## config.mk

```make
export PLATFORM = ihp-sg13g2
export DESIGN_NAME = mips_mem_arbiter
export DESIGN_NICKNAME = d
export VERILOG_FILES = /design/src/rtl/mips_mem_arbiter.sv
export SDC_FILE = /design/constraint.sdc
export NUM_CORES = 1
export LEC_CHECK = 0
export BUFFER_PORTS_ARGS = -buffer_cell sg13g2_buf_4
export CAP_MARGIN = 20
export CORE_MARGIN = 17
export CORE_UTILIZATION = 35
export DETAILED_ROUTE_END_ITERATION = 16
export GPL_TIMING_DRIVEN = 0
export SKIP_CTS_REPAIR_TIMING = 1
export SLEW_MARGIN = 10
export SYNTH_ARGS = -nofsm -noshare
export SYNTH_HDL_FRONTEND = slang
export SYNTH_SLANG_ARGS = --single-unit
export TNS_END_PERCENT = 5
```

## constraint.sdc

```tcl
create_clock -name clk -period 1.81 [get_ports clk]
set_input_delay 0.0905 -clock clk [delete_from_list [all_inputs] [get_ports clk]]
set_output_delay 0.0905 -clock clk [all_outputs]
set_load 0.03 [all_outputs]
```

## src/rtl/mips_mem_arbiter.sv

```systemverilog
// Shares one single-port synchronous memory between instruction fetch, data
// load/store and a debug/loader port, with aging and a one-cycle read return.
module mips_mem_arbiter #(
  parameter int AW       = 10,
  parameter int DW       = 32,
  parameter int MAX_WAIT = 4,
  parameter int CNT_W    = 16
) (
  input  logic             clk,
  input  logic             rst_n,
  input  logic             if_req,
  input  logic [AW-1:0]    if_addr,
  output logic             if_gnt,
  output logic             if_rvalid,
  output logic [DW-1:0]    if_rdata,
  output logic             if_stall,
  input  logic             d_req,
  input  logic             d_we,
  input  logic [AW-1:0]    d_addr,
  input  logic [DW-1:0]    d_wdata,
  output logic             d_gnt,
  output logic             d_rvalid,
  output logic [DW-1:0]    d_rdata,
  input  logic             dbg_req,
  input  logic             dbg_we,
  input  logic [AW-1:0]    dbg_addr,
  input  logic [DW-1:0]    dbg_wdata,
  output logic             dbg_gnt,
  output logic             dbg_rvalid,
  output logic [DW-1:0]    dbg_rdata,
  output logic             mem_en,
  output logic             mem_we,
  output logic [AW-1:0]    mem_addr,
  output logic [DW-1:0]    mem_wdata,
  input  logic [DW-1:0]    mem_rdata,
  output logic [CNT_W-1:0] conflict_cnt
);

  typedef enum logic [1:0] {SRC_NONE, SRC_IF, SRC_D, SRC_DBG} src_t;

  localparam logic [3:0] AGE_MAX = 4'(MAX_WAIT);

  src_t          sel;
  src_t          owner;
  src_t          owner_nxt;
  logic [3:0]    if_age;
  logic [3:0]    dbg_age;
  logic          if_prom;
  logic          dbg_prom;
  logic          multi_req;
  logic [DW-1:0] if_rdata_q;
  logic [DW-1:0] d_rdata_q;
  logic [DW-1:0] dbg_rdata_q;

  assign if_prom   = if_req && (if_age == AGE_MAX);
  assign dbg_prom  = dbg_req && (dbg_age == AGE_MAX);
  assign multi_req = (if_req && d_req) || (if_req && dbg_req) || (d_req && dbg_req);

  // A starved requester overrides the fixed D > IF > DBG order; IF wins a tie.
  always_comb begin
    sel = SRC_NONE;
    if (rst_n) begin
      if (if_prom)       sel = SRC_IF;
      else if (dbg_prom) sel = SRC_DBG;
      else if (d_req)    sel = SRC_D;
      else if (if_req)   sel = SRC_IF;
      else if (dbg_req)  sel = SRC_DBG;
    end
  end

  always_comb begin
    if_gnt    = 1'b0;
    d_gnt     = 1'b0;
    dbg_gnt   = 1'b0;
    mem_en    = 1'b0;
    mem_we    = 1'b0;
    mem_addr  = '0;
    mem_wdata = '0;
    owner_nxt = SRC_NONE;
    case (sel)
      SRC_IF: begin
        if_gnt    = 1'b1;
        mem_en    = 1'b1;
        mem_addr  = if_addr;
        owner_nxt = SRC_IF;
      end
      SRC_D: begin
        d_gnt     = 1'b1;
        mem_en    = 1'b1;
        mem_we    = d_we;
        mem_addr  = d_addr;
        mem_wdata = d_wdata;
        owner_nxt = d_we ? SRC_NONE : SRC_D;
      end
      SRC_DBG: begin
        dbg_gnt   = 1'b1;
        mem_en    = 1'b1;
        mem_we    = dbg_we;
        mem_addr  = dbg_addr;
        mem_wdata = dbg_wdata;
        owner_nxt = dbg_we ? SRC_NONE : SRC_DBG;
      end
      default: ;
    endcase
  end

  assign if_stall = if_req && !if_gnt;

  // Gating with rst_n drops the return of a read granted just before reset.
  assign if_rvalid  = rst_n && (owner == SRC_IF);
  assign d_rvalid   = rst_n && (owner == SRC_D);
  assign dbg_rvalid = rst_n && (owner == SRC_DBG);

  assign if_rdata  = if_rvalid  ? mem_rdata : if_rdata_q;
  assign d_rdata   = d_rvalid   ? mem_rdata : d_rdata_q;
  assign dbg_rdata = dbg_rvalid ? mem_rdata : dbg_rdata_q;

  always_ff @(posedge clk) begin
    if (!rst_n) begin
      owner       <= SRC_NONE;
      if_rdata_q  <= '0;
      d_rdata_q   <= '0;
      dbg_rdata_q <= '0;
    end else begin
      owner <= owner_nxt;
      if (if_rvalid)  if_rdata_q  <= mem_rdata;
      if (d_rvalid)   d_rdata_q   <= mem_rdata;
      if (dbg_rvalid) dbg_rdata_q <= mem_rdata;
    end
  end

  always_ff @(posedge clk) begin
    if (!rst_n) begin
      if_age       <= '0;
      dbg_age      <= '0;
      conflict_cnt <= '0;
    end else begin
      if (if_req && !if_gnt)
        if_age <= (if_age == AGE_MAX) ? if_age : if_age + 4'd1;
      else
        if_age <= '0;
      if (dbg_req && !dbg_gnt)
        dbg_age <= (dbg_age == AGE_MAX) ? dbg_age : dbg_age + 4'd1;
      else
        dbg_age <= '0;
      if (multi_req && (conflict_cnt != {CNT_W{1'b1}}))
        conflict_cnt <= conflict_cnt + CNT_W'(1);
    end
  end

endmodule

```

# --- After elaboration in Yosys (flattened, before gate mapping) ---
# Cells that the tools add are included.
op_classes:
  n_mux: 19
  n_addsub: 3
  eq_ne: 9
  n_reduce_logical: 18
op_table:
  columns: ["cell", "n"]
  rows:
  - ["two-way mux 32 bit", 3]
  - ["case mux 32 bit (2 select lines)", 1]
  - ["case mux 10 bit (3 select lines)", 1]
  - ["adder 16 x 1 -> 16 bit (second input constant)", 1]
  - ["two-way mux 2 bit", 8]
  - ["inequality test 16 bit (second input constant)", 1]
  - ["logical AND 1 bit", 11]
  - ["adder 4 x 1 -> 4 bit (second input constant)", 2]
  - ["equality test 2 bit (second input constant)", 4]
  - ["equality test 4 x 3 -> 1 bit (second input constant)", 2]
  - ["case mux 2 bit (3 select lines)", 1]
  - ["equality test 2 x 1 -> 1 bit (second input constant)", 2]
  - ["two-way mux 1 bit", 4]
  - ["AND reduction 2 bit", 2]
  - ["OR reduction 3 bit", 1]
  - ["logical NOT 1 bit", 2]
  - ["logical OR 1 bit", 2]
  - ["case mux 1 bit (2 select lines)", 1]
totals:
  wordCells: 56
  output_inout_bits: 163
  in_bits: 133
  register_bits: 122

# --- Logic depth before layout (Yosys ltp) ---
# Gate-level depths: netlist of run 1.
logic_depth:
  ltp_word: 11
  mapped_depth: 9
  depth_no_buf: 6

# --- Worst setup path after synthesis of run 1 ---
# Ideal clock, no wire load.
synth_path:
  path_type: "flip-flop to flip-flop"
  startpoint: "reg conflict_cnt[12]"
  endpoint: "reg conflict_cnt[1]"
  t_arrival_ns: 1.068
  t_required_ns: 1.688
  n_path_buf: 1
  stages_incl_launch_ff: 7
  setup_slack_ns: 0.620
  setup_ns: 0.122
  synth_period_minus_slack_ns: 1.190
  cell_sequence: "dfrbpq_1 > nand3_1 > or4_1 > buf_4 > or2_1 > nand3_1 > mux2_1"
synth_via:
  elab_chain_len: 2
synth_rtl:
  columns: ["element", "line_no", "rtl"]
  rows:
  - ["start, declared", "36", "output logic [CNT_W-1:0] conflict_cnt"]
  - ["start signal, assigned", "147", "conflict_cnt <= conflict_cnt + CNT_W'(1);"]
  - ["inequality test 16 bit", "146", "if (multi_req && (conflict_cnt != {CNT_W{1'b1}}))"]
  - ["logical AND 1 bit", "146", null]
# Every way passes these cells.
# A chain may end at the register's enable or synchronous reset.

# --- Worst setup path after layout of run 1 ---
layout_path:
  startpoint: "reg if_age[1]"
  endpoint: "out mem_wdata[3]"
layout_via:
  elab_chain_len: 6
  word_cells_on_any_way: 7
  cone_classes: "eq/ne: 3; mux: 3; reduce/logical: 1"
layout_rtl:
  columns: ["element", "line_no", "rtl"]
  rows:
  - ["start, declared", "46", "logic [3:0] if_age;"]
  - ["start signal, assigned", "139", "if_age <= (if_age == AGE_MAX) ? if_age : if_age + 4'd1;"]
  - ["equality test 4 x 3 -> 1 bit *", "55", "assign if_prom = if_req && (if_age == AGE_MAX);"]
  - ["logical AND 1 bit *", "55", null]
  - ["two-way mux 2 bit *", "63", "if (if_prom) sel = SRC_IF;"]
  - ["two-way mux 2 bit *", "62", "if (rst_n) begin"]
  - ["equality test 2 bit", "80", "case (sel)"]
  - ["case mux 32 bit (2 select lines) *", "80", null]
  - ["end, declared", "34", "output logic [DW-1:0] mem_wdata,"]
# Every way passes the cells marked *; elsewhere a longest branch is shown, timed or not.

==> out/metrics.yaml, run 1 <==
crit_chain: "nand2b_2 > or3_1 > buf_4 > a21oi_1 > or2_1 > buf_4 > buf_8 > buf_4 > o21ai_1 > buf_4"
critPathArrivalTime_ns: 1.65
die_area_um2: 46580
antenna_found_initial: 0
cellPowerDensity_nw_per_um2: 434.4
hold_depth: 3
layout.cell_area.non_filler_um2: 18930
drt-vias-per-instance: 4.908
setup_viol_count_final: 0
timing.reg2reg.worst_path_depth: 7
failed_checks: "max-fanout violations"
clk_transition_reported_paths_ns: 0.02
vdd.ir_drop.worst_v: 0.01031
drt-total-wl_mm: 31.86
cap_violations: 0
dominant_cell_by_count_in_the_synthesized_netlist: "sg13g2_dfrbpq_1"
detailedRoute.firstPassIterationCount: 4
whs_ns: 0.01022
list_of_most_frequent_post_synthesis_cells: "sg13g2_dfrbpq_1, sg13g2_and2_1, sg13g2_mux2_1"
htreeDepth: 5
cts_buffer_depth: 3
post_synth_instance_area_um2: 11570
fin_setup_tns_ns: 0
hpwl_mm: 25.69
die_height_um: 215.8
placement.cell_area_um2: 16910
rsz0062_at_grt: "false"
floorplan.rows: 47
total_power_after_layout_w: 0.008223
critPathMostFrequentCell: "sg13g2_buf_4"
multi_input_area_um2: 4776
register_bit_count_reported_by_yosys: 122
final_hold_viols: 0
area.growth.synth_to_final_pct: 63.56
well_tap_count: 0
die_w_um: 215.8
timing.hold.worst.start: "rst_n"
layout_cell_share_with_drive_strength_beyond_1: 0.3429
design.final.nets: 1284
library_cell_used_as_clock_root_buffer: "sg13g2_buf_8"
startpoint_type: "flop"
timing.clock.skew_ns: 0.02053
period_needed_ns: 1.739
drv_slew: 0
yosys_most_used_dff: "sg13g2_dfrbpq_1"
fraction_of_the_yosys_area_taken_by_sequential_cells: 0.5165
cts-buffers-inserted: 49
synth.distinct_cells: 38
post-route-drc-count: 0
max_slew_margin: 0.8853
globalRouteTotalUtil: 0.08878
r2r_slack_ns: 0.51
fillers: 1675
core-area_um2: 32230
static-leakage-power_nw: 1014
timing_worst_setup_path_type: "flop to output pin"
drv_fanout: 1
num_vias: 5669
yosys.area.top_type_share: 0.5165
initial_utilization: 0.3590
portBuffers: 291
hold_path_class: "input port to flop"
synthesis.yosys.warnings: 1
finalCritPeriodShare: 0.9607
routedWlPerCell_um: 27.58
grt_pass1_vias: 6149
grt_pass1_wl_mm: 45.89
whs_endpoint: "dbg_age[2]"
syn-instance-count: 629
detail_route.iter0.violations: 181
regToRegEndpoint: "if_rdata_q[24]"
yosys.area.top_type: "sg13g2_dfrbpq_1"
overflow: 0
endpoint_class_of_the_critical_path: "output pin"
clock_latency_ns: 0.37
top_level_ports: 296
worstPathRequired_ns: 1.72
diodes: 0
critPathMaxStageDelay_ns: 0.19
cts_tree: "done"
slew_of_the_pin_with_the_lowest_slew_margin_ns: 0.2875
cp_max_fo: 8
reg2reg_from: "owner[0]"
detail-route-antenna-nets: 0
number_of_clock_sinks: 122
avgSynthCellArea_um2: 18.40
ys_top_cells_by_area: "sg13g2_dfrbpq_1, sg13g2_mux2_1, sg13g2_and2_1"
largest_net_degree_at_the_start_of_global_routing: 17
slowest_stage: "sg13g2_dfrbpq_2"
gp_congestion: 0.6412
run_status: "finished, violations left"
area.sequential_um2: 5980
timing.fmax_mhz: 575.1
## how the worst max path moves through the flow
stage,start,endpoint,slack [ns],depth (start not counted)
after floorplan,conflict_cnt[12],conflict_cnt[1],0.62,6
after global placement,dbg_age[2],mem_wdata[3],0.51,8
after detailed placement,rst_n,mem_wdata[3],0.32,10
after CTS,dbg_age[2],mem_wdata[3],-0.07,9
after global routing,if_age[1],mem_addr[8],0.0002,9
final,if_age[1],mem_wdata[3],0.07,10
## cell usage in the layout (no fill, tap or decap), drive strengths merged, types with 10 or more instances in the layout
cell type / count
nor2: 18
buf: 421
inv: 47
nand2: 52
a22oi: 10
mux2: 99
nor3: 15
tiehi: 122
o21ai: 49
xor2: 10
dfrbpq: 122
nand3: 12
dlygate4sd3: 24
and2: 114
## through the flow
stage | std cells | setup WS [ns] | utilization
3_5_place_dp | 1074 | 0.3216 | 0.5247
6_report | 1155 | 0.07110 | 0.5872
4_1_cts | 1129 | -0.07467 | 0.5724
3_3_place_gp | 1041 | 0.5092 | 0.5173
5_1_grt | 1155 | 0.0001750 | 0.5872
2_1_floorplan | 750 | 0.6199 | -
## power breakdown
group / switching, W / internal [W] / total [W]
Sequential: 0.0000128 / 0.00372 / 0.00373
Combinational: 0.000400 / 0.000418 / 0.000819
Clock: 0.00105 / 0.00262 / 0.00367
## critical path, delay by kind of cell, from the launching register on
family | cells | cell delay, ns
AO/OA/AOI/OAI | 2 | 0.20
buffers and inverters | 5 | 0.53
flip-flops | 1 | 0.19
AND/OR/NAND/NOR | 3 | 0.37
## registers in the layout (all words and copies together), names as in the netlist
register / flops
dbg_age: 4
conflict_cnt: 16
if_rdata_q: 32
owner: 2
if_age: 4
dbg_rdata_q: 32
d_rdata_q: 32
## layout make-up
cell class | count | share of cell area
plain buffers | 46 | 0.03192
repair buffers | 350 | 0.2597
inverters | 41 | 0.01217
clock buffers | 49 | 0.07947
flip-flops and latches | 122 | 0.3160
clock inverters | 6 | 0.001725
multi-input cells | 419 | 0.2523
tie cells | 122 | 0.04678
## layer usage
layer,share of wire,wire [um],track usage,vias to the layer above
Metal5,0,0,0,-
Metal4,0.0050,160,0,0
Metal3,0.51,16190,0.1612,33
Metal1,-,-,-,3111
Metal2,0.49,15510,0.1968,2525
## cells by family (layout without fill, tap and decap cells)
family,Yosys count,count (layout),share of synthesized area
simple gates,239,239,0.1830
flops,122,122,0.5165
mux,99,99,0.1552
buf+inv,87,492,0.07134
compound gates,66,66,0.05453
xor+xnor,15,15,0.01882
other cells,1,122,0.0006272
No activity file was read; power rests on OpenSTA's default activity.
==> inputs of run 2 (changes only) <==
--- a/config.mk
+++ b/config.mk
@@ -11,6 +11,7 @@
 export CORE_UTILIZATION = 35
 export DETAILED_ROUTE_END_ITERATION = 16
 export GPL_TIMING_DRIVEN = 0
+export PLACE_DENSITY_LB_ADDON = 0.3
 export SKIP_CTS_REPAIR_TIMING = 1
 export SLEW_MARGIN = 10
 export SYNTH_ARGS = -nofsm -noshare
==> out/metrics.yaml, run 2 (synthesized netlist as in run 1, its figures left out) <==
globalRouteTotalUtil: 0.08861  # was 0.08878
fin_setup_tns_ns: 0  # unchanged
routedLengthmetal2_mm: 15.42  # was 15.51 mm
endpoint_class_of_the_critical_path: "output pin"  # unchanged
die_height_um: 215.8  # unchanged
rsz0062_at_grt: "true"  # was false
area.sequential_um2: 5980  # unchanged
timing.clock.skew_ns: 0.004447  # was 0.02053 ns
core-area_um2: 32230  # unchanged
cts_buffer_depth: 3  # unchanged
instances_no_fill: 1139  # was 1155
cts_tree: "done"  # unchanged
critPathMaxStageDelay_ns: 0.20  # was 0.19 ns
initial_utilization: 0.3590  # unchanged
antenna_found_initial: 0  # unchanged
timing_worst_setup_path_type: "flop to output pin"  # unchanged
die_area_um2: 46580  # unchanged
r2r_slack_ns: 0.51  # about the same
largestRegisters: "d_rdata_q (32), dbg_rdata_q (32), if_rdata_q (32)"  # unchanged
floorplan.rows: 47  # unchanged
largest_net_degree_at_the_start_of_global_routing: 17  # unchanged
clock_latency_ns: 0.37  # about the same
timing.reg2reg.worst_path_depth: 7  # unchanged
slowest_stage: "sg13g2_dfrbpq_2"  # unchanged
hold_depth: 3  # unchanged
final_hold_viols: 4  # was 0
cellPowerDensity_nw_per_um2: 438.1  # was 434.4 nW/um^2
overflow: 0  # unchanged
design.final.nets: 1268  # was 1284
period_needed_ns: 1.734  # was 1.739 ns
startpoint_type: "flop"  # unchanged
multi_input_area_um2: 4781  # was 4776 um^2
library_cell_used_as_clock_root_buffer: "sg13g2_buf_8"  # unchanged
finalCritPeriodShare: 0.9583  # was 0.9607
timing.fmax_mhz: 576.5  # was 575.1 MHz
crit_chain: "nand2b_2 > or3_1 > buf_4 > and4_1 > buf_8 > buf_4 > buf_4 > nand2_1 > o21ai_1 > buf_4"  # was nand2b_2 > or3_1 > buf_4 > a21oi_1 > or2_1 > buf_4 > buf_8 > buf_4 > o21ai_1 > buf_4
drt-vias-per-instance: 4.908  # about the same
max_slew_margin: 0.8850  # was 0.8853
fillers: 1678  # was 1675
diodes: 0  # unchanged
detail_route.iter0.violations: 219  # was 181
worstPathRequired_ns: 1.72  # about the same
utilization: 0.5799  # was 0.5872
metal3_length_mm: 15.69  # was 16.19 mm
routedWlPerCell_um: 27.47  # was 27.58 um
regToRegEndpoint: "d_rdata_q[18]"  # was if_rdata_q[24]
static-leakage-power_nw: 1025  # was 1014 nW
top_level_ports: 296  # unchanged
post-route-drc-count: 0  # unchanged
critical_path_source: "if_age[1]"  # unchanged
clk_transition_reported_paths_ns: 0.02  # about the same
drv_fanout: 1  # unchanged
mostFrequentLayoutCells: "sg13g2_buf_4, sg13g2_tiehi, sg13g2_dfrbpq_1"  # unchanged
grt_pass1_wl_mm: 45.78  # was 45.89 mm
hold_path_class: "input port to flop"  # unchanged
num_vias: 5590  # was 5669
drv_slew: 0  # unchanged
vdd.ir_drop.worst_v: 0.005819  # was 0.01031 V
portBuffers: 291  # unchanged
grt_pass1_vias: 6199  # was 6149
detailedRoute.firstPassIterationCount: 4  # unchanged
failed_checks: "negative hold slack, max-fanout violations"  # was max-fanout violations
setup_viol_count_final: 0  # unchanged
slew_of_the_pin_with_the_lowest_slew_margin_ns: 0.2883  # was 0.2875 ns
routed-wl-metal4_um: 180  # was 160 um
number_of_clock_sinks: 122  # unchanged
cap_violations: 0  # unchanged
crit_end: "mem_wdata[29]"  # was mem_wdata[3]
layout_cell_share_with_drive_strength_beyond_1: 0.3477  # was 0.3429
place.detailed.instances: 1074  # unchanged
whs_ns: -0.005100  # was 0.01022 ns
htreeDepth: 5  # unchanged
reg2reg_from: "owner[0]"  # unchanged
hpwl_mm: 25.63  # was 25.69 mm
die_w_um: 215.8  # unchanged
layout_commonest_cell: "sg13g2_buf_4"  # unchanged
drt-total-wl_mm: 31.29  # was 31.86 mm
placement.cell_area_um2: 16910  # unchanged
gp_congestion: 0.6282  # was 0.6412
run_status: "finished, violations left"  # unchanged
layout.cell_area.non_filler_um2: 18690  # was 18930 um^2
area.growth.synth_to_final_pct: 61.54  # was 63.56%
critPathMostFrequentCell: "sg13g2_buf_4"  # unchanged
cts-buffers-inserted: 49  # unchanged
cp_max_fo: 8  # unchanged
detail-route-antenna-nets: 0  # unchanged
well_tap_count: 0  # unchanged
critPathArrivalTime_ns: 1.64  # was 1.65 ns
## run 2: layout make-up
cell class / instances / share of cell area
clock buffers: 49 / 0.08046
inverters: 41 / 0.01233
repair buffers: 334 / 0.2496
multi-input cells: 419 / 0.2558
tie cells: 122 / 0.04736
clock inverters: 6 / 0.001747
flip-flops and latches: 122 / 0.3199
plain buffers: 46 / 0.03281
## run 2: layer usage
metal   track usage  part of all wire  up-vias
Metal1            -                 -     3071
Metal2       0.2018              0.49     2482
Metal4            0            0.0058        0
Metal5            0                 0        -
Metal3       0.1567              0.50       37
## run 2: worst min path at each step
stage | startpoint | endpoint | slack (ns)
final | rst_n | dbg_age[1] | -0.005
after global routing | mem_rdata[14] | d_rdata_q[14] | 0.0005
after CTS | if_req | if_age[3] | -0.06
after detailed placement | if_age[0] | if_age[0] | 0.32
after global placement | conflict_cnt[13] | conflict_cnt[13] | 0.31
after floorplan | dbg_we | owner[0] | 0.25
## run 2: power by group
| group | switching [W] | internal, W |
|---|---|---|
| sequential | 0.0000129 | 0.00372 |
| clock | 0.00104 | 0.00262 |
| combinational | 0.000394 | 0.000402 |
## run 2: metrics by stage
stage	total power, W	setup WS (ns)
after floorplan	0.004125	0.6199
after global placement	0.004509	0.5205
after detailed placement	0.004534	0.2558
after CTS	0.008202	-0.05349
after global routing	0.008424	-0.002843
final	0.008189	0.07553
## run 2: worst max-delay path, delay by kind of cell, from the launching register on
kind	cells	cell delay, ns
buffers and inverters	5	0.56
and+or+nand+nor	4	0.43
DFF	1	0.20
AOI/OAI and AO/OA	1	0.08
==> inputs of run 3 (changes only) <==
--- a/config.mk
+++ b/config.mk
@@ -7,6 +7,7 @@
 export LEC_CHECK = 0
 export BUFFER_PORTS_ARGS = -buffer_cell sg13g2_buf_4
 export CAP_MARGIN = 20
+export CORE_ASPECT_RATIO = 2
 export CORE_MARGIN = 17
 export CORE_UTILIZATION = 35
 export DETAILED_ROUTE_END_ITERATION = 16
==> out/metrics.yaml, run 3 (synthesized netlist as in run 1, its figures left out) <==
power_frac_comb: 0.099  # was 0.097
setup_viol_count_final: 0  # unchanged
initial_utilization: 0.3565  # was 0.3590
intPower_w: 0.006758  # was 0.006744 W
top_level_ports: 296  # unchanged
critPathMaxStageDelay_ns: 0.21  # was 0.20 ns
cts_tree: "done"  # unchanged
design.final.nets: 1279  # was 1268
critPathArrivalTime_ns: 1.64  # about the same
hold_depth: 3  # unchanged
vdd.ir_drop.worst_v: 0.004552  # was 0.005819 V
critical-path-top-delay-family: "buffers and inverters"  # unchanged
fillers: 1705  # was 1678
post-route-drc-count: 0  # unchanged
regToRegEndpoint: "owner[1]"  # was d_rdata_q[18]
failed_checks: "max-fanout violations"  # was negative hold slack, max-fanout violations
detail-route-antenna-nets: 0  # unchanged
grt_pass1_vias: 6101  # was 6199
run_status: "finished, violations left"  # unchanged
timing.hold.worst.start: "mem_rdata[2]"  # was rst_n
final_hold_viols: 0  # was 4
cp.buffers_inverters: 4  # was 5
cts-buffers-inserted: 49  # unchanged
routedWlPerCell_um: 27.30  # was 27.47 um
slowest_stage: "sg13g2_dfrbpq_1"  # was sg13g2_dfrbpq_2
period_needed_ns: 1.726  # was 1.734 ns
largest_net_degree_at_the_start_of_global_routing: 17  # unchanged
critPathMostFrequentCell: "sg13g2_buf_4"  # unchanged
rsz0062_at_grt: "true"  # unchanged
seq_power_share: 0.455  # was 0.456
die_w_um: 162.6  # was 215.8 um
finalCritPeriodShare: 0.9537  # was 0.9583
gp_congestion: 0.6227  # was 0.6282
largestRegisters: "d_rdata_q (32), dbg_rdata_q (32), if_rdata_q (32)"  # unchanged
clock_latency_ns: 0.37  # about the same
cp_max_fo: 8  # unchanged
timing.reg2reg.worst_path_depth: 7  # unchanged
crit_chain: "nor2b_2 > and2_2 > a21oi_1 > or2_1 > buf_4 > buf_8 > buf_2 > o21ai_1 > buf_4"  # was nand2b_2 > or3_1 > buf_4 > and4_1 > buf_8 > buf_4 > buf_4 > nand2_1 > o21ai_1 > buf_4
cap_violations: 0  # unchanged
drv_slew: 0  # unchanged
cts_buffer_depth: 3  # unchanged
die_area_um2: 47330  # was 46580 um^2
endpoint_class_of_the_critical_path: "output pin"  # unchanged
num_vias: 5643  # was 5590
r2r_slack_ns: 0.38  # was 0.51 ns
drt-vias-per-instance: 4.907  # was 4.908
detailedRoute.firstPassIterationCount: 4  # unchanged
portBuffers: 291  # unchanged
drt-total-wl_mm: 31.39  # was 31.29 mm
power_switching_share: 0.1759  # was 0.1763
timing_worst_setup_path_type: "flop to output pin"  # unchanged
layout_cell_share_with_drive_strength_beyond_1: 0.3487  # was 0.3477
total_power_after_layout_w: 0.008202  # was 0.008189 W
area.growth.synth_to_final_pct: 63.04  # was 61.54%
htreeDepth: 5  # unchanged
max_slew_margin: 0.8820  # was 0.8850
layout_commonest_cell: "sg13g2_buf_4"  # unchanged
library_cell_used_as_clock_root_buffer: "sg13g2_buf_8"  # unchanged
timing.fmax_mhz: 579.3  # was 576.5 MHz
hold_path_class: "input port to flop"  # unchanged
clk_transition_reported_paths_ns: 0.02  # about the same
power_switching_w: 0.001443  # was 0.001444 W
grt_pass1_wl_mm: 46.60  # was 45.78 mm
static-leakage-power_nw: 1025  # about the same
hpwl_mm: 25.56  # was 25.63 mm
die_height_um: 291.2  # was 215.8 um
floorplan.rows: 67  # was 47
detail_route.iter0.violations: 206  # was 219
core-area_um2: 32460  # was 32230 um^2
mostFrequentLayoutCells: "sg13g2_buf_4, sg13g2_tiehi, sg13g2_dfrbpq_1"  # unchanged
number_of_clock_sinks: 122  # unchanged
startpoint_type: "flop"  # unchanged
whs_endpoint: "d_rdata_q[2]"  # was dbg_age[1]
diodes: 0  # unchanged
overflow: 0  # unchanged
well_tap_count: 0  # unchanged
cellPowerDensity_nw_per_um2: 434.7  # was 438.1 nW/um^2
fin_setup_tns_ns: 0  # unchanged
worstPathRequired_ns: 1.72  # about the same
slew_of_the_pin_with_the_lowest_slew_margin_ns: 0.2959  # was 0.2883 ns
reg2reg_from: "if_age[1]"  # was owner[0]
drv_fanout: 1  # unchanged
timing.clock.skew_ns: 0.004864  # was 0.004447 ns
globalRouteTotalUtil: 0.09034  # was 0.08861
clock_share_of_power: 0.447  # about the same
antenna_found_initial: 0  # unchanged
==> run 3: final cells by class <==
type | count | area (um^2) | share of cell area
tie cells | 122 | 885.4 | 0.04693
flip-flops and latches | 122 | 5982 | 0.3171
repair buffers | 345 | 4859 | 0.2575
clock buffers | 49 | 1504 | 0.07972
plain buffers | 46 | 595.1 | 0.03154
inverters | 41 | 230.4 | 0.01221
clock inverters | 6 | 32.66 | 0.001731
multi-input cells | 419 | 4779 | 0.2533
==> run 3: worst max path at each step <==
stage	start	endpoint	slack [ns]	cells after the start
finish	dbg_age[2]	mem_wdata[7]	0.08	9
floorplan	conflict_cnt[12]	conflict_cnt[1]	0.62	6
detailed placement	rst_n	if_rdata_q[26]	0.17	8
CTS	if_age[1]	mem_addr[1]	-0.05	10
global route	dbg_age[2]	mem_wdata[17]	-0.04	9
global placement	dbg_age[2]	mem_addr[8]	0.56	7
==> run 3: power groups by stage <==
stage               Sequential [W]  Clock (W)  Combinational (W)
finish                     0.00373    0.00366           0.000809
global route               0.00373    0.00384           0.000873
CTS                        0.00373    0.00370           0.000779
detailed placement         0.00376          0           0.000775
global placement           0.00376          0           0.000753
floorplan                  0.00376          0           0.000366
==> run 3: worst min-delay path, stage by stage <==
cell           delay (ns)
sg13g2_buf_4         0.06
sg13g2_mux2_1        0.12
sg13g2_and2_1        0.07
==> run 3: per-layer routing <==
| layer | vias to the layer above | GRT usage | wire (um) |
|---|---|---|---|
| Metal3 | 59 | 0.1424 | 14360 |
| Metal5 | - | 0 | 2 |
| Metal1 | 3102 | - | - |
| Metal4 | 2 | 0.001978 | 322 |
| Metal2 | 2480 | 0.2250 | 16710 |
==> run 3: per-stage QoR <==
| step | utilization | cell area [um^2] | hold slack, ns | instances | setup WS, ns |
|---|---|---|---|---|---|
| after floorplan | - | 12450 | 0.2521 | 750 | 0.6199 |
| after global placement | 0.5137 | 16670 | 0.3007 | 1041 | 0.5573 |
| after CTS | 0.5685 | 18450 | -0.06056 | 1129 | -0.05411 |
| final | 0.5813 | 18870 | 0.01526 | 1150 | 0.08386 |
| after detailed placement | 0.5211 | 16910 | 0.3154 | 1074 | 0.1749 |
| after global routing | 0.5813 | 18870 | 0.0004129 | 1150 | -0.04025 |
